$ cat src/rtl/regfile_pkg.sv
// Shared constants and types for the register-file writeback arbiter.
// Optional feature in the top level: WB_BYPASS_EN (in-flight write forwarding).
package regfile_pkg;

  localparam int ADDR_W   = 5;
  localparam int DATA_W   = 64;
  localparam int CNT_W    = 16;
  localparam int REG_ZERO = 0;

  typedef struct packed {
    logic [ADDR_W-1:0] reg_idx;
    logic [DATA_W-1:0] data;
  } wb_req_t;

endpackage

$ cat src/rtl/rr_arbiter2.sv
// Two-requester round-robin arbiter with a one-hot combinational grant.
// The pointer names the requester that wins when both ask in the same cycle.
module rr_arbiter2 (
  input  logic       clk,
  input  logic       rst_n,
  input  logic [1:0] req,
  input  logic       en,
  output logic [1:0] gnt
);

  logic rr_ptr;

  // NOTE: give every always_comb output a default first so no path leaves it unassigned (latch).
  always_comb begin
    gnt = 2'b00;
    if (en) begin
      case (req)
        2'b01:   gnt = 2'b01;
        2'b10:   gnt = 2'b10;
        2'b11:   gnt = rr_ptr ? 2'b10 : 2'b01;
        default: gnt = 2'b00;
      endcase
    end
  end

  // NOTE: sequential state uses non-blocking assignments so every flop samples pre-edge values.
  always_ff @(posedge clk) begin
    if (!rst_n) begin
      rr_ptr <= 1'b0;
    end else if (|gnt) begin
      // Hand priority to whichever requester was not just served.
      rr_ptr <= gnt[0];
    end
  end

endmodule

$ cat src/rtl/regfile_wb_arbiter.sv
// Shares the register file's single write port between the ALU and load writeback paths.
// Define WB_BYPASS_EN to add the in-flight write forwarding compare ports.
module regfile_wb_arbiter
  import regfile_pkg::REG_ZERO;
#(
  parameter int DATA_W = regfile_pkg::DATA_W,
  parameter int ADDR_W = regfile_pkg::ADDR_W,
  parameter int CNT_W  = regfile_pkg::CNT_W
) (
  input  logic              clk,
  input  logic              rst_n,
  input  logic              wb_stall,
  input  logic              req0_valid,
  output logic              req0_ready,
  input  logic [ADDR_W-1:0] req0_reg,
  input  logic [DATA_W-1:0] req0_data,
  input  logic              req1_valid,
  output logic              req1_ready,
  input  logic [ADDR_W-1:0] req1_reg,
  input  logic [DATA_W-1:0] req1_data,
  output logic              regWrite,
  output logic [ADDR_W-1:0] writeReg,
  output logic [DATA_W-1:0] writeData,
  output logic [CNT_W-1:0]  conflict_cnt
`ifdef WB_BYPASS_EN
  ,
  input  logic [ADDR_W-1:0] fwd_reg1,
  input  logic [ADDR_W-1:0] fwd_reg2,
  output logic              fwd_hit1,
  output logic              fwd_hit2,
  output logic [DATA_W-1:0] fwd_data1,
  output logic [DATA_W-1:0] fwd_data2
`endif
);

  logic [1:0]        gnt;
  logic              arb_en;
  logic              accept;
  logic [ADDR_W-1:0] sel_reg;
  logic [DATA_W-1:0] sel_data;
  logic              sel_nonzero;
  logic              conflict;

  // Reset also gates the arbiter so neither ready rises while held in reset.
  assign arb_en = !wb_stall && rst_n;

  rr_arbiter2 u_arb (
    .clk   (clk),
    .rst_n (rst_n),
    .req   ({req1_valid, req0_valid}),
    .en    (arb_en),
    .gnt   (gnt)
  );

  assign req0_ready = gnt[0];
  assign req1_ready = gnt[1];
  assign accept     = |gnt;

  assign sel_reg     = gnt[1] ? req1_reg  : req0_reg;
  assign sel_data    = gnt[1] ? req1_data : req0_data;
  assign sel_nonzero = (sel_reg != ADDR_W'(REG_ZERO));
  assign conflict    = req0_valid && req1_valid && !wb_stall;

  always_ff @(posedge clk) begin
    if (!rst_n) begin
      regWrite     <= 1'b0;
      writeReg     <= '0;
      writeData    <= '0;
      conflict_cnt <= '0;
    end else begin
      // An x0 write is consumed but never reaches the register file.
      regWrite <= accept && sel_nonzero;
      if (accept && sel_nonzero) begin
        writeReg  <= sel_reg;
        writeData <= sel_data;
      end
      if (conflict && (conflict_cnt != {CNT_W{1'b1}})) begin
        conflict_cnt <= conflict_cnt + 1'b1;
      end
    end
  end

`ifdef WB_BYPASS_EN
  assign fwd_hit1  = regWrite && (writeReg == fwd_reg1) && (fwd_reg1 != ADDR_W'(REG_ZERO));
  assign fwd_hit2  = regWrite && (writeReg == fwd_reg2) && (fwd_reg2 != ADDR_W'(REG_ZERO));
  assign fwd_data1 = fwd_hit1 ? writeData : '0;
  assign fwd_data2 = fwd_hit2 ? writeData : '0;
`endif

endmodule

$ cat config.mk
export PLATFORM = asap7
export DESIGN_NAME = regfile_wb_arbiter
export DESIGN_NICKNAME = d
export VERILOG_FILES = /design/src/rtl/regfile_pkg.sv /design/src/rtl/rr_arbiter2.sv /design/src/rtl/regfile_wb_arbiter.sv
export SDC_FILE = /design/constraint.sdc
export NUM_CORES = 1
export LEC_CHECK = 0
export BUFFER_PORTS_ARGS = -buffer_cell BUFx4_ASAP7_75t_R
export CORE_UTILIZATION = 39
export CORNER = BC
export CTS_CLUSTER_SIZE = 20
export DETAILED_ROUTE_END_ITERATION = 10
export PLACE_DENSITY_LB_ADDON = 0.25
export SYNTH_ARGS = -nofsm -noshare
export SYNTH_HDL_FRONTEND = slang
export SYNTH_SLANG_ARGS = --single-unit
$ cat constraint.sdc
# times in ps, capacitances in fF
create_clock -name clk -period 210 [get_ports clk]
set_clock_uncertainty 10 [all_clocks]
set_input_delay 31.5 -clock clk [delete_from_list [all_inputs] [get_ports clk]]
set_output_delay 31.5 -clock clk [all_outputs]
set_load 3 [all_outputs]
==> results of run 1 <==
## sequential cells by signal (all words and copies together), names as in the netlist
name / cells
regWrite: 1
writeData: 64
u_arb.rr_ptr: 1
conflict_cnt: 16
writeReg: 5
## final cells by class
type	instances	area [um2]	share of cell area (%)
flip-flops and latches	87	25.37	26.50
well taps	94	2.741	2.863
repair buffers	270	28.07	29.32
inverters	93	4.097	4.280
clock buffers	14	1.895	1.980
clock inverters	1	0.07290	0.07615
multi-input cells	345	33.49	34.98
## layer usage
| layer | GRT usage, % | vias up |
|---|---|---|
| M2 | 19.68 | 2907 |
| M3 | 17.47 | 352 |
| M6 | 0 | 0 |
| M5 | 4.599 | 0 |
| M1 | - | 2317 |
| M7 | 0 | - |
| M4 | 4.211 | 129 |
## worst max-delay path, delay by kind of cell (launching register included)
family,cells,cell delay (ps)
AO/OA/AOI/OAI,2,29
buffers and inverters,4,57
flip-flops,1,40
AND/OR/NAND/NOR,3,67
## placed cells by master, fill, tap and decap left out, drive strengths merged, types with 2 or more instances in the layout
master  synthesis  final
AND2           80     80
OA211          71     71
OR3            10     10
AO21           70     70
OAI21           3      3
NAND2           4      4
BUF            37    284
OR4             5      5
AOI21           2      2
OR2            73     73
DFFHQN         87     87
AND3            7      7
INV            93     94
OA21            3      3
XNOR2           6      6
NOR2            2      2
OR5             4      4
## power by group through the flow
stage | clock network, mW | registers, mW | logic (mW)
after global placement | 0 | 0.713 | 0.472
after floorplan | 0 | 0.713 | 0.284
after global routing | 0.463 | 0.690 | 0.503
after CTS | 0.447 | 0.689 | 0.484
final | 0.440 | 0.689 | 0.485
after detailed placement | 0 | 0.713 | 0.476
## metrics by stage
stage                     power [mW]  utilization [%]  setup WS [ps]  setup TNS (ps)
after floorplan               0.9960                -         -22.21           -1102
after global placement         1.185            56.21         -11.60          -684.8
after detailed placement       1.189            56.21         -12.04          -690.1
after CTS                      1.620            57.90         -10.21          -375.6
after global routing           1.656            58.21         -11.97          -630.3
final                          1.613            58.21         -5.937          -249.7
## cells by family (layout without fill, tap and decap cells)
| family | count (synthesis) | count (layout) | share of synthesized area [%] |
|---|---|---|---|
| compound gates | 153 | 153 | 24.19 |
| xor+xnor | 6 | 6 | 1.461 |
| buf+inv | 130 | 378 | 10.67 |
| flops | 87 | 87 | 38.50 |
| simple gates | 186 | 186 | 25.18 |
## repair_timing
action | in CTS | in global routing
pin swaps | 4 | 5
setup buffers | 4 | 2
hold endpoints to repair | 2 | 1
hold buffers | 3 | 1
gates cloned | 1 | 0
resized for setup | 8 | 5
setup endpoints to repair | 2 | 70
## worst paths after layout
path,to,slack (ps),cells after the start
setup / recovery,writeData[59],-6,9
hold / removal,writeReg[0],7,3
setup reg to reg,writeData[59],-6,9
hold reg to reg,conflict_cnt[15],28,1
==> impl_metrics.yaml, run 1 <==
layout:
  syn2layout_area_growth_pct: 45.30
  nNetsFinal: 949
  fillCellCount: 928
  final_area_um2: 95.73
  diodes: 0
  layout-drive-gt1-share_pct: 64.32
  final_cells: 904
power:
  seq_power_share_pct: 42.7
  p_leak_nw: 69.89
  ir_drop_mv: 5.441
  internal_power_mw: 1.217
  p_switching_mw: 0.3967
  pwr-share-clk_pct: 27.3
  comb_power_share_pct: 30.0
  powerDensity_mw_per_mm2: 16850
  switching_share_pct: 24.59
floorplanning:
  coreArea_um2: 164.5
  die_y_um: 15.00
  dieArea_um2: 224.9
  initial_utilization_pct: 40.06
  ioPinCount: 231
  placementRows: 47
  fp.dieW_um: 15.00
detailed_routing:
  firstDrtPassIters: 2
  antenna_left: 0
  drt-initial-drc-count: 88
  wl_m2_um: 654
  wl_per_cell_um: 1.918
  route.m3.wl_um: 765
  vias: 5705
  remaining_drc_errors: 0
  dr.max_layer_used: "M5"
  wl_m4_um: 190
  drt_wl_total_um: 1734
  vias_per_cell: 6.311
global_route:
  grt_pass1_vias: 5672
  grt_use_total_pct: 9.342
  overflow: 0
  grt_pass1_wl_um: 2706
  grt_max_degree: 85
sta:
  whs_ps: 6.915
  worst_pin_slew_ps: 97.69
  period_needed_ps: 215.9
  setup_viol: 68
  rsz0062_at_grt: "true"
  worst_slack_ps: -5.937
  slew_headroom_pct: 69.47
  maxSlewViolCount: 0
  hold_violations: 0
  period_share_pct: 102.8
  timing.fmax_ghz: 4.631
synthesis:
  synthArstFlopShare_pct: 0
  postSynthAreaPerCell_um2: 0.1172
  synth_fp_nets: 705
  synth-seq-cells: 87
  synth_area_leaders: "DFFHQNx1 (39%), OA211x2 (13%), AND2x2 (10%)"
  synthTopCellsByCount: "INVx1 (91), DFFHQNx1 (87), AND2x2 (79)"
  yosysTopAreaCell: "DFFHQNx1"
  netlist_area_um2: 65.89
  yosysMostFrequentCell: "INVx1"
  netlist_instances: 562
  yosys_warnings: 1
  synthDominantCellAreaShare_pct: 38.50
  yosysUniqueCellTypes: 26
  synth_top_flop_cell: "DFFHQNx1"
  ys_seq_area_share_pct: 38.50
setup_path:
  startpoint: "u_arb.rr_ptr"
  cpMostUsedCell: "INVx2"
  worstPathRequired_ps: 240
  worstReg2RegStart: "u_arb.rr_ptr"
  worstSetupPathType: "flop to flop"
  slowest_stage: "DFFHQNx1"
  worstPathCellList: "AND2x2 -> OR4x1 -> INVx2 -> BUFx3 -> AOI22x1 -> INVx2 -> BUFx6f -> OR2x2 -> OA211x2"
  arrival_ps: 246
  endpoint_kind: "flop"
  worst-path-max-fanout: 24
  critPathMaxStageDelay_ps: 40
  cp-start-kind: "flop"
placed_design:
  globalplace.congestion: 0.5527
  placed_area_um2: 92.44
  dpl.cell_count: 879
  dp_hpwl_um: 1343
  port_buffers: 230
min_path:
  min-delay-start: "req1_reg[0]"
  hold_class: "input pin to flop"
job:
  cap_violations: 0
outcome:
  outcome: "finished with violations"
  violations: "setup timing"
clocking:
  numCtsBuffers: 9
  htree_levels: 3
  clock_sinks: 87
  clk_pin_slew_ps: 19
  insertion_delay_ps: 48
  clockRootBuffer: "BUFx4"
  cts_tree: "done"
  clockBufferDepth: 2
Note: power is estimated with default switching activity, not from simulation.
==> run 2: changes to the inputs <==
--- a/config.mk
+++ b/config.mk
@@ -8,6 +8,7 @@
 export BUFFER_PORTS_ARGS = -buffer_cell BUFx4_ASAP7_75t_R
 export CORE_UTILIZATION = 39
 export CORNER = BC
+export CTS_BUF_LIST = BUFx8_ASAP7_75t_R
 export CTS_CLUSTER_SIZE = 20
 export DETAILED_ROUTE_END_ITERATION = 10
 export PLACE_DENSITY_LB_ADDON = 0.25
==> run 2 against run 1 <==
  * The run still ends with setup timing unresolved
  * Hold slack worse by 2.7 ps
  * Sequential share of layout area fell by 0.12 points
  * Core utilization up 0.27 points
  * Routed wire length up 3.2%
  * Global-route usage barely moved
  * Total power grew 2.1%
  * Flip-flop and latch count is the same
  * Cell count rose by 0.22%
  * Critical path type unchanged
  * Critical endpoint is now writeData[44]
==> impl_metrics.yaml, run 2 (synthesis results as in run 1) <==
floorplanning:
  ioPinCount: 231
  initial_utilization_pct: 40.06
  placementRows: 47
  dieArea_um2: 224.9
  coreArea_um2: 164.5
  die_y_um: 15.00
  fp.dieW_um: 15.00
global_route:
  grt_pass1_wl_um: 2698
  grt_pass1_vias: 5648
  grt_use_total_pct: 9.330
  grt_max_degree: 85
  overflow: 0
setup_path:
  cp-start-kind: "flop"
  worstPathRequired_ps: 239
  arrival_ps: 248
  endpoint_kind: "flop"
  worstSetupPathType: "flop to flop"
  worst-path-max-fanout: 33
layout:
  largest_register_ffs: 64
  final_common_cell: "BUFx4"
  reg_top3: "writeData (64), conflict_cnt (16), writeReg (5)"
  syn2layout_area_growth_pct: 45.96
  regMostFlops: "writeData"
  layout-drive-gt1-share_pct: 64.29
  final_area_um2: 96.17
  diodes: 0
  nNetsFinal: 951
  final_cell_mix: "BUFx4 (228), INVx1 (92), DFFHQNx1 (87)"
  fillCellCount: 940
sta:
  worst_pin_slew_ps: 88.80
  period_share_pct: 104.4
  rsz0062_at_grt: "true"
  maxSlewViolCount: 0
  period_needed_ps: 219.3
  slew_headroom_pct: 72.25
  timing.fmax_ghz: 4.560
  hold_violations: 0
  worst_slack_ps: -9.314
  whs_ps: 4.200
  setup_viol: 67
outcome:
  violations: "setup timing"
  outcome: "finished with violations"
clocking:
  clk_pin_slew_ps: 13
  clockRootBuffer: "BUFx8"
  numCtsBuffers: 9
  insertion_delay_ps: 42
  clockBufferDepth: 2
  htree_levels: 3
  clock_sinks: 87
  cts_tree: "done"
power:
  total_power_mw: 1.647
  ir_drop_mv: 5.217
  p_leak_nw: 70.28
  powerDensity_mw_per_mm2: 17130
placed_design:
  port_buffers: 230
  placed_area_um2: 92.44
  pre_cts_slack_ps: -12.04
  globalplace.congestion: 0.5527
  dp_hpwl_um: 1343
detailed_routing:
  firstDrtPassIters: 3
  vias: 5793
  drt-initial-drc-count: 107
  remaining_drc_errors: 0
  vias_per_cell: 6.394
  drt_wl_total_um: 1790
  antenna_left: 0
  wl_per_cell_um: 1.976
min_path:
  hold_class: "input pin to flop"
job:
  cap_violations: 0
## run 2: cell types whose count changed in the layout (fill, tap and decap cells not counted), sizes merged
cell  previous run  this run
INV             94        98
BUF            284       282
## run 2: final cells by class
cell class              count  area, um2  share of cell area (%)
clock buffers              11      1.925                   2.001
repair buffers            271      28.21                   29.34
multi-input cells         345      33.49                   34.82
flip-flops and latches     87      25.37                   26.38
well taps                  94      2.741                   2.850
repair inverters            1    0.05832                 0.06064
inverters                  93      4.112                   4.275
clock inverters             4     0.2624                  0.2729
## run 2: metrics by stage
step	TNS (ps)	cells	util [%]
4_1_cts	-305.0	897	57.82
3_5_place_dp	-690.1	879	56.21
2_1_floorplan	-1102	562	-
5_1_grt	-751.1	906	58.48
3_3_place_gp	-684.8	879	56.21
6_report	-286.3	906	58.48
## run 2: per-layer routing
| layer | track usage (%) | share of wire (%) | routed length, um | up-vias |
|---|---|---|---|---|
| M4 | 4.333 | 11 | 195 | 131 |
| M7 | 0 | 0 | 0 | - |
| M6 | 0 | 0 | 0 | 0 |
| M1 | - | - | - | 2321 |
| M2 | 19.68 | 38 | 673 | 2964 |
| M5 | 4.672 | 7.0 | 125 | 0 |
| M3 | 17.26 | 44 | 795 | 377 |
## run 2: repair_timing
action                                 in CTS  in global routing
gates resized for setup                     4                 18
hold buffers                                0                  0
endpoints found under the hold margin       0                  0
setup buffers                               3                  2
setup endpoints to repair                   2                 70
pin swaps                                   2                 16
cloned                                      1                  7
## run 2: path summary, 6_finish.rpt
check                                       from               end  slack, ps  cells after the start
worst max register to register      u_arb.rr_ptr     writeData[44]         -9                      8
worst min register to register  conflict_cnt[15]  conflict_cnt[15]         28                      1
worst max-delay path                u_arb.rr_ptr     writeData[44]         -9                      8
worst min-delay path                 req0_reg[0]       writeReg[0]          4                      2
## run 2: report_power, final
part	switching (mW)	internal [mW]	total [mW]
registers	0.0112	0.682	0.693
logic	0.177	0.313	0.491
clock network	0.220	0.244	0.464
## run 2: worst max-delay path, cell delays in order (launching register included)
cell	delay [ps]
DFFHQNx1	38
AND2x2	18
OR4x1	32
INVx2	10
BUFx3	14
AOI22x1	14
BUFx3	21
BUFx10	19
OA211x2	30
==> run 3: changes to the inputs <==
--- a/config.mk
+++ b/config.mk
@@ -5,7 +5,7 @@
 export SDC_FILE = /design/constraint.sdc
 export NUM_CORES = 1
 export LEC_CHECK = 0
-export BUFFER_PORTS_ARGS = -buffer_cell BUFx4_ASAP7_75t_R
+export BUFFER_PORTS_ARGS = -buffer_cell BUFx2_ASAP7_75t_R
 export CORE_UTILIZATION = 39
 export CORNER = BC
 export CTS_BUF_LIST = BUFx8_ASAP7_75t_R
==> run 3 against run 2 <==
  * The flow still finishes with violations (setup timing)
  * Core utilization is 4.0 points lower
  * Sequential power about the same
  * Combinational power decreased by 13%
  * Sequential share of layout area rose by 1.9 points
  * Non-clock buffer count decreased by 2
  * Via count shrank 1.2%
  * Worst setup slack better by 8.7 ps
  * Critical path depth down 1
  * Routed wire length shrank 5.4%
  * Hold slack improved by 0.16 ps
  * Design area is 6.9% lower
  * Global-route usage shrank 0.39 points
  * Critical path type unchanged
  * Largest cell class unchanged
  * Highest routed layer unchanged
==> impl_metrics.yaml, run 3 (synthesis results as in run 1) <==
sta:
  period_share_pct: 100.3
  worst_pin_slew_ps: 78.01
  hold_violations: 0
  timing.fmax_ghz: 4.748
  period_needed_ps: 210.6
  slew_headroom_pct: 75.62
  setup_viol: 4
  worst_slack_ps: -0.6124
  maxSlewViolCount: 0
  rsz0062_at_grt: "true"
layout:
  largest_register_ffs: 64
  regMostFlops: "writeData"
  layout-drive-gt1-share_pct: 64.32
  multiInputGateArea_um2: 33.62
  nNetsFinal: 948
  final_cells: 904
  final_common_cell: "BUFx2"
  syn2layout_area_growth_pct: 35.92
  reg_top3: "writeData (64), conflict_cnt (16), writeReg (5)"
  diodes: 0
  final_area_um2: 89.55
  final-seq-area_um2: 25.37
  fillCellCount: 895
  final_cell_mix: "BUFx2 (231), INVx1 (92), DFFHQNx1 (87)"
detailed_routing:
  wl_m2_um: 671
  drt_wl_total_um: 1694
  wl_per_cell_um: 1.874
  firstDrtPassIters: 4
  antenna_left: 0
  route.m3.wl_um: 708
  vias_per_cell: 6.330
  wl_m4_um: 196
  remaining_drc_errors: 0
  vias: 5722
  drt-initial-drc-count: 155
min_path:
  hold_class: "input pin to flop"
power:
  switching_share_pct: 26.32
  p_switching_mw: 0.4148
  ir_drop_mv: 5.771
  seq_power_share_pct: 44.0
  internal_power_mw: 1.161
  p_leak_nw: 63.13
  powerDensity_mw_per_mm2: 17600
  comb_power_share_pct: 27.0
  pwr-share-clk_pct: 29.0
clocking:
  cts_tree: "done"
  clk_pin_slew_ps: 14
  clock_sinks: 87
  clockRootBuffer: "BUFx8"
  htree_levels: 3
  insertion_delay_ps: 42
  numCtsBuffers: 9
  clockBufferDepth: 2
floorplanning:
  coreArea_um2: 164.5
  initial_utilization_pct: 40.06
  die_y_um: 15.00
  dieArea_um2: 224.9
  fp.dieW_um: 15.00
  ioPinCount: 231
  placementRows: 47
placed_design:
  placed_area_um2: 85.79
  globalplace.congestion: 0.5498
  port_buffers: 230
  dpl.cell_count: 879
  pre_cts_slack_ps: -11.91
  dp_hpwl_um: 1310
setup_path:
  worst-path-max-fanout: 33
  worstReg2RegStart: "u_arb.rr_ptr"
  rr_worst_depth: 7
  arrival_ps: 239
  worstSetupPathType: "flop to flop"
  cp-start-kind: "flop"
  crit_end: "writeData[8]"
  r2r-end: "writeData[8]"
  startpoint: "u_arb.rr_ptr"
  endpoint_kind: "flop"
  worstPathRequired_ps: 239
  ff2ff_setup_slack_ps: -0.6
global_route:
  overflow: 0
  grt_pass1_vias: 5609
  grt_max_degree: 85
  grt_pass1_wl_um: 2623
  grt_use_total_pct: 8.936
outcome:
  violations: "setup timing"
  outcome: "finished with violations"
job:
  cap_violations: 0
==> run 3: power groups by stage <==
stage	clock network (mW)	registers [mW]	logic [mW]
after CTS	0.464	0.694	0.420
after global routing	0.479	0.694	0.443
after floorplan	0	0.713	0.284
after detailed placement	0	0.713	0.415
final	0.458	0.693	0.425
after global placement	0	0.713	0.412
==> run 3: final cells by class <==
cell class / instances / share of cell area, %
clock buffer: 10 / 1.954
clock inverter: 6 / 0.4884
inverter: 93 / 4.575
multi-input combinational: 345 / 37.54
sequential: 87 / 28.33
tap: 94 / 3.061
timing repair buffer: 269 / 24.05
==> run 3: worst min-delay path by stage <==
stage	slack, ps	depth (start not counted)	to	from
finish	4	4	conflict_cnt[15]	rst_n
global route	4	4	conflict_cnt[15]	rst_n
CTS	3	4	conflict_cnt[15]	rst_n
detailed placement	29	1	conflict_cnt[15]	conflict_cnt[15]
global placement	28	1	conflict_cnt[15]	conflict_cnt[15]
floorplan	24	2	conflict_cnt[15]	rst_n
==> run 3: critical path, stage by stage, from the launching register on <==
cell      delay (ps)
DFFHQNx1          38
AND2x2            17
OR4x2             32
BUFx6f            16
BUFx6f            15
AND2x2            25
AO21x1            16
OA211x2           22
==> run 3: metrics by stage <==
stage          hold slack, ps  utilization (%)  setup TNS [ps]  power, mW
2_1_floorplan           24.43                -           -1102     0.9960
3_3_place_gp            28.13            52.16          -604.9      1.124
3_5_place_dp            29.05            52.16          -636.8      1.128
4_1_cts                 2.784            53.82               0      1.578
5_1_grt                 3.571            54.45          -37.60      1.617
6_report                4.361            54.45          -1.006      1.576
==> run 3: metal layers <==
metal	track usage, %	vias to the layer above	share of wire (%)
M3	15.89	383	42
M1	-	2316	-
M4	3.582	126	12
M6	0	0	0
M7	0	-	0
M5	4.545	0	6.9
M2	20.05	2897	40
==> run 3: timing repair <==
item | CTS | global route
gates cloned | 0 | 3
setup buffers | 3 | 1
endpoints found under the hold margin | 2 | 0
hold buffers | 3 | 0
setup endpoints to repair | 22 | 57
pin swaps | 1 | 2
gates resized for setup | 3 | 16
